==> src/rtl/conv_stream_pkg.sv <==
// Shared types and defaults for the conv stream driver.
// Optional build macro: READY_THROTTLE_EN (see conv_stream_driver.sv).
package conv_stream_pkg;

  typedef enum logic [1:0] {
    IDLE,
    PREFETCH,
    XFER,
    DONE
  } drv_state_t;

  localparam int DEF_WIDTH = 16;
  localparam int DEF_LENX  = 64;
  localparam int DEF_LENF  = 33;

endpackage

==> src/rtl/conv_stream_driver_if.sv <==
// Valid/ready word stream between the driver and a conv engine.
// Master drives data/valid, slave drives ready.
interface conv_stream_driver_if #(
  parameter int WIDTH = 16
);

  logic [WIDTH-1:0] data;
  logic             valid;
  logic             ready;

  modport master (
    output data,
    output valid,
    input  ready
  );

  modport slave (
    input  data,
    input  valid,
    output ready
  );

endinterface

==> src/rtl/conv_stream_driver_frame_ram.sv <==
// Simple dual-port frame buffer: one write port, one registered read port.
// A read and write of the same address in one cycle returns the old word.
module frame_ram #(
  parameter int WIDTH = 16,
  parameter int DEPTH = 64,
  parameter int AW    = $clog2(DEPTH)
) (
  input  logic             clk,
  input  logic             reset,
  input  logic             we_i,
  input  logic [AW-1:0]    waddr_i,
  input  logic [WIDTH-1:0] wdata_i,
  input  logic             re_i,
  input  logic [AW-1:0]    raddr_i,
  output logic [WIDTH-1:0] rdata_o
);

  logic [WIDTH-1:0] mem [DEPTH];
  logic [WIDTH-1:0] rdata_q;

  // storage is never cleared by reset
  always_ff @(posedge clk) begin
    if (we_i) begin
      mem[waddr_i] <= wdata_i;
    end
  end

  // registered read port, holds when not enabled
  always_ff @(posedge clk) begin
    if (reset) begin
      rdata_q <= '0;
    end else if (re_i) begin
      rdata_q <= mem[raddr_i];
    end
  end

  assign rdata_o = rdata_q;

endmodule

==> src/rtl/conv_stream_driver.sv <==
// Host-side driver: sends one stored x frame, collects the y result stream.
// Define READY_THROTTLE_EN to add LFSR-driven gaps on s_ready_y.
module conv_stream_driver
  import conv_stream_pkg::*;
#(
  parameter int WIDTH = DEF_WIDTH,
  parameter int LENX  = DEF_LENX,
  parameter int LENF  = DEF_LENF,
  parameter int SIZE  = LENX - LENF + 1,
  parameter int LOGX  = $clog2(LENX),
  parameter int LOGY  = $clog2(SIZE)
) (
  input  logic             clk,
  input  logic             reset,
  input  logic             load_en,
  input  logic [LOGX-1:0]  load_addr,
  input  logic [WIDTH-1:0] load_data,
  input  logic             start,
  output logic             busy,
  output logic             done,
  input  logic [LOGY-1:0]  res_addr,
  output logic [WIDTH-1:0] res_data,
  output logic [LOGY:0]    rx_count,
  conv_stream_driver_if.master m_x,
  conv_stream_driver_if.slave  s_y
);

  localparam int TW = LOGX + 1;
  localparam int RW = LOGY + 1;
  localparam logic [TW-1:0] TX_END = TW'(LENX);
  localparam logic [RW-1:0] RX_END = RW'(SIZE);

  drv_state_t       state_q, state_d;
  logic [TW-1:0]    tx_cnt_q, tx_cnt_d;
  logic [TW-1:0]    rd_ptr_q, rd_ptr_d;
  logic [RW-1:0]    rx_cnt_q, rx_cnt_d;
  logic             bufv_q, bufv_d;
  logic             mval_q, mval_d;
  logic [WIDTH-1:0] mdat_q, mdat_d;
  logic [WIDTH-1:0] x_rd;

  logic run, go, tx_hs, rx_hs;
  logic out_free, load_out, rd_en;
  logic rx_open, thr_ok;

  assign run      = (state_q == PREFETCH) || (state_q == XFER);
  assign go       = start && !run;
  assign tx_hs    = mval_q && m_x.ready;
  assign out_free = !mval_q || m_x.ready;
  // x buffer read register acts as a one-word skid ahead of m_data_x
  assign load_out = run && out_free && bufv_q;
  assign rd_en    = run && (!bufv_q || load_out) && (rd_ptr_q < TX_END);

`ifdef READY_THROTTLE_EN
  logic [7:0] lfsr_q, lfsr_d;

  // Fibonacci LFSR, taps 8,6,5,4
  always_comb begin
    lfsr_d = {lfsr_q[6:0],
              lfsr_q[7] ^ lfsr_q[5] ^ lfsr_q[4] ^ lfsr_q[3]};
  end

  // free-running throttle pattern
  always_ff @(posedge clk) begin
    if (reset) begin
      lfsr_q <= 8'hA5;
    end else begin
      lfsr_q <= lfsr_d;
    end
  end

  assign thr_ok = (lfsr_q[1:0] != 2'b00);
`else
  assign thr_ok = 1'b1;
`endif

  assign rx_open   = (state_q == XFER) && (rx_cnt_q < RX_END);
  assign s_y.ready = rx_open && thr_ok;
  assign rx_hs     = s_y.ready && s_y.valid;

  // frame sequencing
  always_comb begin
    state_d = state_q;
    unique case (state_q)
      IDLE, DONE: if (start) state_d = PREFETCH;
      PREFETCH:   state_d = XFER;
      XFER: begin
        if (tx_cnt_q == TX_END && rx_cnt_q == RX_END) begin
          state_d = DONE;
        end
      end
    endcase
  end

  // TX read-ahead and RX counting
  always_comb begin
    tx_cnt_d = tx_cnt_q;
    rd_ptr_d = rd_ptr_q;
    rx_cnt_d = rx_cnt_q;
    bufv_d   = bufv_q;
    mval_d   = mval_q;
    mdat_d   = mdat_q;
    if (go) begin
      tx_cnt_d = '0;
      rd_ptr_d = '0;
      rx_cnt_d = '0;
      bufv_d   = 1'b0;
      mval_d   = 1'b0;
    end else begin
      tx_cnt_d = tx_cnt_q + TW'(tx_hs);
      rd_ptr_d = rd_ptr_q + TW'(rd_en);
      rx_cnt_d = rx_cnt_q + RW'(rx_hs);
      if (rd_en) begin
        bufv_d = 1'b1;
      end else if (load_out) begin
        bufv_d = 1'b0;
      end
      if (load_out) begin
        mval_d = 1'b1;
        mdat_d = x_rd;
      end else if (tx_hs) begin
        mval_d = 1'b0;
      end
    end
  end

  // state registers
  always_ff @(posedge clk) begin
    if (reset) begin
      state_q  <= IDLE;
      tx_cnt_q <= '0;
      rd_ptr_q <= '0;
      rx_cnt_q <= '0;
      bufv_q   <= 1'b0;
      mval_q   <= 1'b0;
      mdat_q   <= '0;
    end else begin
      state_q  <= state_d;
      tx_cnt_q <= tx_cnt_d;
      rd_ptr_q <= rd_ptr_d;
      rx_cnt_q <= rx_cnt_d;
      bufv_q   <= bufv_d;
      mval_q   <= mval_d;
      mdat_q   <= mdat_d;
    end
  end

  frame_ram #(
    .WIDTH (WIDTH),
    .DEPTH (LENX),
    .AW    (LOGX)
  ) u_xbuf (
    .clk     (clk),
    .reset   (reset),
    .we_i    (load_en && !run),
    .waddr_i (load_addr),
    .wdata_i (load_data),
    .re_i    (rd_en),
    .raddr_i (rd_ptr_q[LOGX-1:0]),
    .rdata_o (x_rd)
  );

  frame_ram #(
    .WIDTH (WIDTH),
    .DEPTH (SIZE),
    .AW    (LOGY)
  ) u_ybuf (
    .clk     (clk),
    .reset   (reset),
    .we_i    (rx_hs),
    .waddr_i (rx_cnt_q[LOGY-1:0]),
    .wdata_i (s_y.data),
    .re_i    (1'b1),
    .raddr_i (res_addr),
    .rdata_o (res_data)
  );

  assign busy      = run;
  assign done      = (state_q == DONE);
  assign rx_count  = rx_cnt_q;
  assign m_x.data  = mdat_q;
  assign m_x.valid = mval_q;

endmodule

==> src/flat_wrapper.sv <==
// flat-port wrapper written by rule: the top's interface ports become plain ports
module conv_stream_driver_flat import conv_stream_pkg::*;
#(
  parameter int WIDTH = DEF_WIDTH,
  parameter int LENX  = DEF_LENX,
  parameter int LENF  = DEF_LENF,
  parameter int SIZE  = LENX - LENF + 1,
  parameter int LOGX  = $clog2(LENX),
  parameter int LOGY  = $clog2(SIZE)
)
  (clk, reset, load_en, load_addr, load_data, start, busy, done, res_addr, res_data, rx_count, m_x_data, m_x_valid, m_x_ready, s_y_data, s_y_valid, s_y_ready);
  conv_stream_driver_if #(.WIDTH(WIDTH)) m_x_i ();
  conv_stream_driver_if #(.WIDTH(WIDTH)) s_y_i ();
  input  logic clk;
  input  logic reset;
  input  logic load_en;
  input  logic [LOGX-1:0] load_addr;
  input  logic [WIDTH-1:0] load_data;
  input  logic start;
  output logic busy;
  output logic done;
  input  logic [LOGY-1:0] res_addr;
  output logic [WIDTH-1:0] res_data;
  output logic [LOGY:0] rx_count;
  output wire logic [$bits(m_x_i.data)-1:0] m_x_data;
  output wire logic [$bits(m_x_i.valid)-1:0] m_x_valid;
  input wire logic [$bits(m_x_i.ready)-1:0] m_x_ready;
  input wire logic [$bits(s_y_i.data)-1:0] s_y_data;
  input wire logic [$bits(s_y_i.valid)-1:0] s_y_valid;
  output wire logic [$bits(s_y_i.ready)-1:0] s_y_ready;
  assign m_x_data = m_x_i.data;
  assign m_x_valid = m_x_i.valid;
  assign m_x_i.ready = m_x_ready;
  assign s_y_i.data = s_y_data;
  assign s_y_i.valid = s_y_valid;
  assign s_y_ready = s_y_i.ready;
  conv_stream_driver #(.WIDTH(WIDTH), .LENX(LENX), .LENF(LENF), .SIZE(SIZE), .LOGX(LOGX), .LOGY(LOGY)) u_core (.clk(clk), .reset(reset), .load_en(load_en), .load_addr(load_addr), .load_data(load_data), .start(start), .busy(busy), .done(done), .res_addr(res_addr), .res_data(res_data), .rx_count(rx_count), .m_x(m_x_i), .s_y(s_y_i));
endmodule
==> config.mk <==
export PLATFORM = ihp-sg13g2
export DESIGN_NAME = conv_stream_driver_flat
export DESIGN_NICKNAME = d
export VERILOG_FILES = /design/src/rtl/conv_stream_pkg.sv /design/src/rtl/conv_stream_driver_if.sv /design/src/rtl/conv_stream_driver_frame_ram.sv /design/src/rtl/conv_stream_driver.sv /design/src/flat_wrapper.sv
export SDC_FILE = /design/constraint.sdc
export NUM_CORES = 1
export LEC_CHECK = 0
export BUFFER_PORTS_ARGS = -buffer_cell sg13g2_buf_1
export CORE_UTILIZATION = 30
export DETAILED_ROUTE_END_ITERATION = 8
export GPL_TIMING_DRIVEN = 0
export PLACE_DENSITY_LB_ADDON = 0.1
export SETUP_SLACK_MARGIN = 0.02
export SLEW_MARGIN = 30
export SYNTH_ARGS = -nofsm -noshare
export SYNTH_HDL_FRONTEND = slang
export SYNTH_SLANG_ARGS = --single-unit
==> constraint.sdc <==
create_clock -name clk -period 1.75 [get_ports clk]
set_input_delay 0.0875 -clock clk [delete_from_list [all_inputs] [get_ports clk]]
set_output_delay 0.0875 -clock clk [all_outputs]
set_load 0.02 [all_outputs]
==> results.toml, run 1 <==
[floorplanning]
start_util_pct = 30.2
dieArea_um2 = 507000
die_h_um = 712
num_rows = 178
fp.dieW_um = 712
coreArea_um2 = 455000
io_pins = 91
taps = 0

[timing]
setup_ws_ps = -67.5
min_period_over_period_pct = 104
fmax_mhz = 550
relSlewSlack_pct = 67.4
report.final.slew_viol_count = 0
skew_ps = 19.5
finalCriticalPeriod_ps = 1820
rsz0062_at_grt = "true"
setup_viol = 16
finalSetupTns_ps = -453
tightest_slew_ps = 818
drv_fanout = 2
hold_viol = 0

[cells_and_area]
area_delta_synth_final_pct = 31.7
layout_commonest_cell = "tiehi"
fillers = 26400
fin_cells = 7720
drive_gt1_share_pct = 15.6
final_cell_mix = "tiehi, dfrbpq_1, mux2_1"
multiInputGateArea_um2 = 51200
nets = 7753
final_util_pct = 39.8
regArea_um2 = 78800

[setup_path]
critPathMaxFanout = 8
r2r-start = "u_core.rd_ptr_q[5]"
cp-start-kind = "primary input"
required_ps = 2070
cp_slowest_cell = "buf_1"
critical_path_class = "primary input to flip-flop"
max_stage_delay_ps = 510
reg2reg_depth = 8
r2r-end = "u_core.u_xbuf.rdata_o[8]"
arrival_ps = 2140
reg2reg_slack_ps = -60
cp-end-kind = "flip-flop"
cp_common_cell = "buf_2"
crit_chain = "buf_2 > buf_2 > buf_1 > buf_2 > buf_1 > mux4_1 > mux4_1 > nand2_1 > a21oi_1"

[power]
switching_share_pct = 17.1
ir_drop_mv = 8.31
power.net_switching_mw = 16.3
internal-power_mw = 79.0
p_seq_share_pct = 57.9
power_density_nw_per_um2 = 526
clkPwrFrac_pct = 35.2
leakage_nw = 18700
p_comb_share_pct = 6.9

[global_route]
grt_pass1_vias = 49900
overflow = 0
grtUsageTotal_pct = 11.2
grt_pass1_wl_um = 579000
grt_max_degree = 17
antenna_found_initial = 21

[yosys]
syn_area_um2 = 138000
yosysSeqAreaShare_pct = 57.3
synth_top_cell_area_share_pct = 57.3
yosys-top-cells-area = "dfrbpq_1, mux2_1, mux4_1"
yosys.area_share.simple_pct = 3.25
syn_area_per_cell_um2 = 28.0
synth_comb_area_leader = "multiplexers"
yosys.area.top_type = "dfrbpq_1"
synth_compound_area_share_pct = 1.48
yosys.cell_types.count = 40
synthMuxAreaShare_pct = 32.0
ys_ff_latch = 1608
synth-xor-area-share_pct = 0.190
synth_cells = 4911
yosys_warnings = 1

[route]
wirelength_um = 453000
route.detailed.drc = 0
vias_per_cell = 6.37
antenna_left = 0
wl_per_cell_um = 58.7
drt_iter0_markers = 3533
dr.pass1.iters = 5
vias = 49200

[clocking]
h-tree-depth = 5
clkLatencyLatePin_ps = 470
cts_buffers = 250
cts.sinks = 1608
cts_tree = "done"
clock_path_buffers = 4
cts-root-buf = "buf_16"
clk_pin_slew_ps = 30

[placement]
place_worst_setup_slack_ps = -2140
dp_hpwl_um = 353000
dp.cells = 6965
gp_congestion = 0.446
io_buffer_count = 46

[worst_hold_path]
hold_path.class = "primary input to flip-flop"
min_from = "res_addr[1]"
holdPathStages = 4
hold_end = "u_core.u_ybuf.rdata_o[4]"

[job]
timing.max_cap.violations = 0

[run_status]
violations = "fanout limit, setup timing"
status = "complete, but fails checks"
==> worst max-delay path: cells and delay by family <==
kind	cells	cell delay, ps
simple gates	1	60
buf+inv	5	1270
mux	2	630
compound gates	1	90
==> cell type report <==
cell class,count,area share [%]
Timing Repair Buffer,958,9.51
Antenna cell,9,0.0270
Tie cell,1608,6.44
Multi-Input combinational cell,2714,28.3
Buffer,546,5.69
Sequential cell,1608,43.5
Inverter,18,0.0701
Clock buffer,259,6.49
==> how the worst max path moves through the flow <==
stage / from / to / slack (ps)
2_1_floorplan: u_core.state_q[1] / u_core.u_ybuf.mem[23][10] / 370
3_3_place_gp: u_core.state_q[0] / u_core.m_x.data[1] / -690
3_5_place_dp: u_core.rd_ptr_q[1] / u_core.u_xbuf.rdata_o[3] / -2140
4_1_cts: u_core.rd_ptr_q[1] / u_core.u_xbuf.rdata_o[3] / -140
5_1_grt: u_core.state_q[1] / u_core.u_xbuf.rdata_o[3] / -200
6_report: res_addr[0] / u_core.u_ybuf.rdata_o[10] / -70
==> timing repair <==
item                                     CTS  global route
pin swaps                                 74            73
cloned                                     0             0
hold endpoints to repair                 181             1
setup buffers                            181           299
endpoints found under the setup margin  1514          1055
resized for setup                        977           331
hold buffers                              40             1
==> logic make-up after synthesis <==
kind of cell / count (synthesis)
muxes: 1982
DFF: 1608
buffers and inverters: 588
and+or+nand+nor: 515
AOI/OAI and AO/OA: 199
xor gates and xnor gates: 18
other: 1
==> metrics by stage <==
stage / power (mW) / hold slack (ps) / instance area (um^2)
after global placement: 61.0 / 286 / 150000
after global routing: 97.4 / 38.4 / 181000
after detailed placement: 61.5 / 284 / 152000
after CTS: 95.2 / 6.93 / 175000
after floorplan: 59.2 / 213 / 149000
final: 95.3 / 189 / 181000
==> power by group through the flow <==
stage / Sequential, mW / Combinational (mW) / Clock [mW]
finish: 55.2 / 6.56 / 33.6
global route: 55.3 / 7.04 / 35.0
CTS: 55.1 / 6.36 / 33.7
detailed placement: 55.5 / 5.95 / 0
global placement: 55.5 / 5.57 / 0
floorplan: 55.1 / 4.08 / 0
==> synth_stat cells, drive strengths merged <==
library cell,instances
a21oi,65
buf,570
or4,1
o21ai,61
xnor2,13
mux4,403
nand4,21
nor2,136
or2,10
nor4,8
and3,7
a221oi,22
a22oi,43
and4,1
xor2,5
nor3,17
mux2,1579
nand2b,90
dfrbpq,1608
a21o,8
nor2b,17
inv,18
nand3,39
nand2,143
and2,18
or3,1
nand3b,6
tiehi,1
==> sequential cells by signal (all words and copies together) (netlist names) <==
register               flops
u_core.state_q             2
u_core.u_ybuf.mem        512
u_core.u_xbuf.mem       1024
u_core.rd_ptr_q            7
u_core.rx_count            6
u_core.m_x.valid           1
u_core.m_x.data           16
u_core.bufv_q              1
u_core.u_ybuf.rdata_o     16
u_core.u_xbuf.rdata_o     16
u_core.tx_cnt_q            7
==> routing by layer <==
layer | wire [um] | part of all wire (%) | up-vias | GRT usage, %
Metal5 | 378 | 0.083 | - | 0.0279
Metal3 | 193000 | 43 | 1150 | 17.5
Metal1 | - | - | 23700 | -
Metal4 | 15900 | 3.5 | 32 | 0.584
Metal2 | 243000 | 54 | 24300 | 27.6
No activity file was read; power rests on OpenSTA's default activity.
==> run 2, diff against run 1 <==
--- a/config.mk
+++ b/config.mk
@@ -6,7 +6,7 @@
 export NUM_CORES = 1
 export LEC_CHECK = 0
 export BUFFER_PORTS_ARGS = -buffer_cell sg13g2_buf_1
-export CORE_UTILIZATION = 30
+export CORE_UTILIZATION = 56
 export DETAILED_ROUTE_END_ITERATION = 8
 export GPL_TIMING_DRIVEN = 0
 export PLACE_DENSITY_LB_ADDON = 0.1
==> run 2 against run 1 <==
  * The run still ends with fanout limit, setup timing unresolved
  * First-iteration DRC count is 16% higher
  * Global-route usage is 5.6 points higher
  * Non-clock buffer count is 357 lower
  * Setup slack better by 1.1 ps
  * Via count is 0.99% higher
  * Critical path type is now flip-flop to flip-flop
==> results.toml, run 2 (synthesis gave the netlist of run 1 again) <==
[worst_hold_path]
min_from = "res_addr[1]"
hold_end = "u_core.u_ybuf.rdata_o[14]"
holdPathStages = 4
hold_path.class = "primary input to flip-flop"

[timing]
report.final.slew_viol_count = 0
skew_ps = 14.7
drv_fanout = 1
fin_hold_ws_ps = 130
tightest_slew_ps = 717
relSlewSlack_pct = 71.4
setup_ws_ps = -66.4
rsz0062_at_grt = "true"
setup_viol = 6
finalCriticalPeriod_ps = 1820
hold_viol = 0
min_period_over_period_pct = 104
fmax_mhz = 551

[clocking]
clock_path_buffers = 4
clkLatencyLatePin_ps = 450
cts-root-buf = "buf_16"
clk_pin_slew_ps = 30
cts_buffers = 250
cts.sinks = 1608
h-tree-depth = 5
cts_tree = "done"

[setup_path]
reg2reg_depth = 9
critPathMaxFanout = 8
arrival_ps = 2130
r2r-end = "u_core.u_xbuf.rdata_o[7]"
cp-start-kind = "flip-flop"
r2r-start = "u_core.rd_ptr_q[5]"
crit_chain = "buf_2 > buf_2 > inv_4 > buf_1 > buf_8 > nor2_1 > nand2_1 > and3_1 > o21ai_1"
reg2reg_slack_ps = -70
cp-end-kind = "flip-flop"
cp_slowest_cell = "dfrbpq_1"
cp_common_cell = "buf_2"
critical_path_class = "flip-flop to flip-flop"
required_ps = 2060
max_stage_delay_ps = 250

[placement]
io_buffer_count = 46
dp.cells = 6965
gp_congestion = 0.476
dp_hpwl_um = 297000

[global_route]
grt_pass1_vias = 49500
grt_max_degree = 17
grtUsageTotal_pct = 16.8
overflow = 0
antenna_found_initial = 4
grt_pass1_wl_um = 500000

[cells_and_area]
top_register = "u_core.u_xbuf.mem"
antenna_cells = 0
final_cell_mix = "tiehi, dfrbpq_1, mux2_1"
area_delta_synth_final_pct = 24.2
fin_cells = 7354
fillers = 9627
layout_commonest_cell = "tiehi"
nets = 7396
reg_top3 = "u_core.u_xbuf.mem: 1024 flops, u_core.u_ybuf.mem: 512 flops"
drive_gt1_share_pct = 12.7
largest_reg_flops = 1024

[floorplanning]
fp.dieW_um = 531
taps = 0
num_rows = 130
io_pins = 91
die_h_um = 531
start_util_pct = 56.6
dieArea_um2 = 282000
coreArea_um2 = 243000

[route]
wl_per_cell_um = 51.1
vias = 49700
dr.pass1.iters = 7
antenna_left = 0
wirelength_um = 376000
drt_iter0_markers = 4086
vias_per_cell = 6.75
route.detailed.drc = 0

[power]
leakage_nw = 6020
power_density_nw_per_um2 = 552
ir_drop_mv = 9.31

[run_status]
violations = "fanout limit, setup timing"
status = "complete, but fails checks"

[job]
timing.max_cap.violations = 0
## run 2: cell types whose count changed in the layout (fill, tap and decap cells not counted), moves of 5 or more
cell	previous run	this run
antennanp	9	0
buf_1	698	531
buf_16	533	353
buf_2	99	93
buf_4	86	137
buf_8	306	252
nand2_1	98	121
nand2_2	45	22
nor2_1	57	88
nor2_2	79	48
nor3_1	8	13
nor3_2	9	4
## run 2: layout make-up
cell class / instances / area [um^2] / area share (%)
buffer: 566 / 9370 / 5.49
clock buffer: 259 / 11700 / 6.88
multi-input combinational: 2714 / 50900 / 29.8
sequential: 1608 / 78800 / 46.1
inverter: 18 / 111 / 0.0648
timing repair buffer: 581 / 8170 / 4.79
tie: 1608 / 11700 / 6.83
## run 2: repair_timing
action	CTS	global route
gates resized for setup	537	210
pin swaps	18	46
setup buffers	36	62
hold buffers	41	0
endpoints found under the setup margin	839	777
hold endpoints to repair	184	0
## run 2: routing by layer
metal | routed length (um) | vias to the layer above | GRT usage [%]
Metal1 | - | 23000 | -
Metal2 | 186000 | 24400 | 40.4
Metal5 | 1550 | - | 0.187
Metal4 | 37300 | 102 | 3.75
Metal3 | 151000 | 2159 | 24.6
## run 2: critical path, delay by kind of cell (launching register included)
family | cells | cell delay (ps)
buffers and inverters | 5 | 860
and+or+nand+nor | 3 | 460
DFF | 1 | 250
AOI/OAI and AO/OA | 1 | 100
## run 2: stage by stage
step	util, %	setup WS [ps]	power (mW)	instance area [um^2]	TNS, ps
after floorplan	-	369	59.2	149000	0
after global placement	61.5	-335	60.7	150000	-4480
after detailed placement	62.7	-1740	61.2	152000	-218660
after CTS	69.3	-11.2	93.8	169000	-20.4
after global routing	70.2	-112	95.8	171000	-943
final	70.2	-66.4	94.3	171000	-230
## run 2: worst max-delay path by stage
| stage | from | to | slack, ps | depth (start not counted) |
|---|---|---|---|---|
| after floorplan | u_core.state_q[1] | u_core.u_ybuf.mem[23][10] | 370 | 10 |
| after global placement | u_core.rd_ptr_q[5] | u_core.u_xbuf.rdata_o[3] | -330 | 6 |
| after detailed placement | u_core.rd_ptr_q[1] | u_core.u_xbuf.rdata_o[3] | -1740 | 11 |
| after CTS | u_core.rd_ptr_q[0] | u_core.u_xbuf.rdata_o[13] | -10 | 12 |
| after global routing | u_core.rd_ptr_q[2] | u_core.u_xbuf.rdata_o[8] | -110 | 10 |
| final | u_core.rd_ptr_q[5] | u_core.u_xbuf.rdata_o[7] | -70 | 9 |
## run 2: power by group
part	switching, mW	total (mW)	internal [mW]
clock	11.4	32.9	21.5
sequential	1.15	55.2	54.1
combinational	2.89	6.14	3.25
==> run 3, diff against run 2 <==
--- a/config.mk
+++ b/config.mk
@@ -5,7 +5,7 @@
 export SDC_FILE = /design/constraint.sdc
 export NUM_CORES = 1
 export LEC_CHECK = 0
-export BUFFER_PORTS_ARGS = -buffer_cell sg13g2_buf_1
+export BUFFER_PORTS_ARGS = -buffer_cell sg13g2_buf_2
 export CORE_UTILIZATION = 56
 export DETAILED_ROUTE_END_ITERATION = 8
 export GPL_TIMING_DRIVEN = 0
==> run 3 against run 2 <==
  * The flow still finishes with violations (fanout limit, setup timing)
  * Highest routed layer unchanged
  * Global-route usage about the same
  * Die area unchanged
  * Non-clock buffer count increased by 29
==> results.toml, run 3 (synthesis gave the netlist of run 1 again) <==
[timing]
relSlewSlack_pct = 71.4
hold_viol = 0
tightest_slew_ps = 716
setup_viol = 1
finalCriticalPeriod_ps = 1750
drv_fanout = 2
setup_ws_ps = -2.75
min_period_over_period_pct = 100
skew_ps = 26.3
fmax_mhz = 571
report.final.slew_viol_count = 0
rsz0062_at_grt = "true"

[placement]
io_buffer_count = 46
gp_congestion = 0.474
dp_hpwl_um = 296000
dp.cells = 6965

[floorplanning]
io_pins = 91
fp.dieW_um = 531
taps = 0
die_h_um = 531
num_rows = 130
coreArea_um2 = 243000
dieArea_um2 = 282000
start_util_pct = 56.6

[cells_and_area]
regArea_um2 = 78800
nets = 7425
reg_top3 = "u_core.u_xbuf.mem: 1024 flops, u_core.u_ybuf.mem: 512 flops"
area_delta_synth_final_pct = 24.6
fin_cells = 7385
final_cell_mix = "tiehi, dfrbpq_1, mux2_1"
drive_gt1_share_pct = 13.5
final_util_pct = 70.5
largest_reg_flops = 1024
multiInputGateArea_um2 = 50900
fillers = 9517
top_register = "u_core.u_xbuf.mem"
layout_commonest_cell = "tiehi"

[power]
ir_drop_mv = 14.9
leakage_nw = 6020
power_density_nw_per_um2 = 551

[setup_path]
arrival_ps = 2080
cp-start-kind = "flip-flop"
cp-end-kind = "flip-flop"
reg2reg_depth = 11
critical_path_class = "flip-flop to flip-flop"
critPathMaxFanout = 8
reg2reg_slack_ps = -3
required_ps = 2080
r2r-end = "u_core.u_xbuf.rdata_o[13]"
r2r-start = "u_core.rd_ptr_q[2]"

[clocking]
clkLatencyLatePin_ps = 460
clock_path_buffers = 4
cts_tree = "done"
cts_buffers = 250
cts-root-buf = "buf_16"
clk_pin_slew_ps = 30
cts.sinks = 1608
h-tree-depth = 5

[global_route]
grt_pass1_vias = 49300
grtUsageTotal_pct = 16.8
grt_pass1_wl_um = 501000
grt_max_degree = 17
overflow = 0
antenna_found_initial = 5

[route]
dr.pass1.iters = 5
route.detailed.drc = 0
wl_per_cell_um = 50.9
antenna_left = 0
vias_per_cell = 6.78
vias = 50100
wirelength_um = 376000
drt_iter0_markers = 4669

[job]
timing.max_cap.violations = 0

[run_status]
violations = "fanout limit, setup timing"
status = "complete, but fails checks"

[worst_hold_path]
holdPathStages = 4
hold_path.class = "primary input to flip-flop"
hold_end = "u_core.u_ybuf.rdata_o[1]"
min_from = "res_addr[4]"
-- run 3: cell type report --
cell class | instances | share of cell area (%)
buffer | 565 | 5.48
clock buffer | 259 | 6.86
timing repair buffer | 611 | 5.08
tie | 1608 | 6.81
inverter | 18 | 0.0657
sequential | 1608 | 46.0
antenna | 2 | 0.00635
multi-input combinational | 2714 | 29.7
-- run 3: power by group --
group          total [mW]  internal [mW]  switching (mW)
combinational        6.20           3.30            2.90
sequential           55.2           54.1            1.16
clock                32.9           21.5            11.4
-- run 3: critical path, stage by stage (launching register included) --
cell	delay [ps]
dfrbpq_2	200
buf_16	90
buf_4	80
buf_16	80
buf_16	80
buf_8	90
buf_8	120
mux4_1	270
o21ai_1	130
a22oi_1	120
nand4_1	270
nand3_1	80
-- run 3: stage by stage --
stage	setup slack (ps)	setup TNS [ps]	cell area [um^2]	power [mW]	hold WS (ps)
floorplan	369	0	149000	59.2	213
global placement	-345	-4690	150000	60.7	277
detailed placement	-1780	-221330	153000	61.2	286
CTS	-2.35	-2.35	169000	93.8	8.58
global route	-67.4	-571	171000	96.0	38.1
finish	-2.75	-2.75	171000	94.3	130
-- run 3: per-layer routing --
layer   GRT usage [%]  wire length, um  vias to the layer above
Metal5          0.116              953                        -
Metal4           3.50            35800                       72
Metal3           24.6           152000                     2306
Metal2           40.7           187000                    24700
Metal1              -                -                    23000
-- run 3: repair_timing --
action	in CTS	in global routing
pin swaps	22	41
resized for setup	558	209
hold endpoints to repair	170	0
hold buffers	39	0
setup endpoints to repair	833	695
setup buffers	38	93
-- run 3: how the worst max path moves through the flow --
stage	endpoint	cells past startpoint	start	slack, ps
after global routing	u_core.u_xbuf.rdata_o[8]	9	u_core.rd_ptr_q[0]	-70
after global placement	u_core.u_xbuf.rdata_o[3]	6	u_core.rd_ptr_q[5]	-340
after floorplan	u_core.u_ybuf.mem[23][10]	10	u_core.state_q[1]	370
final	u_core.u_xbuf.rdata_o[13]	11	u_core.rd_ptr_q[2]	-3
after detailed placement	u_core.u_xbuf.rdata_o[3]	11	u_core.rd_ptr_q[1]	-1780
after CTS	u_core.u_xbuf.rdata_o[8]	10	u_core.rd_ptr_q[2]	-2
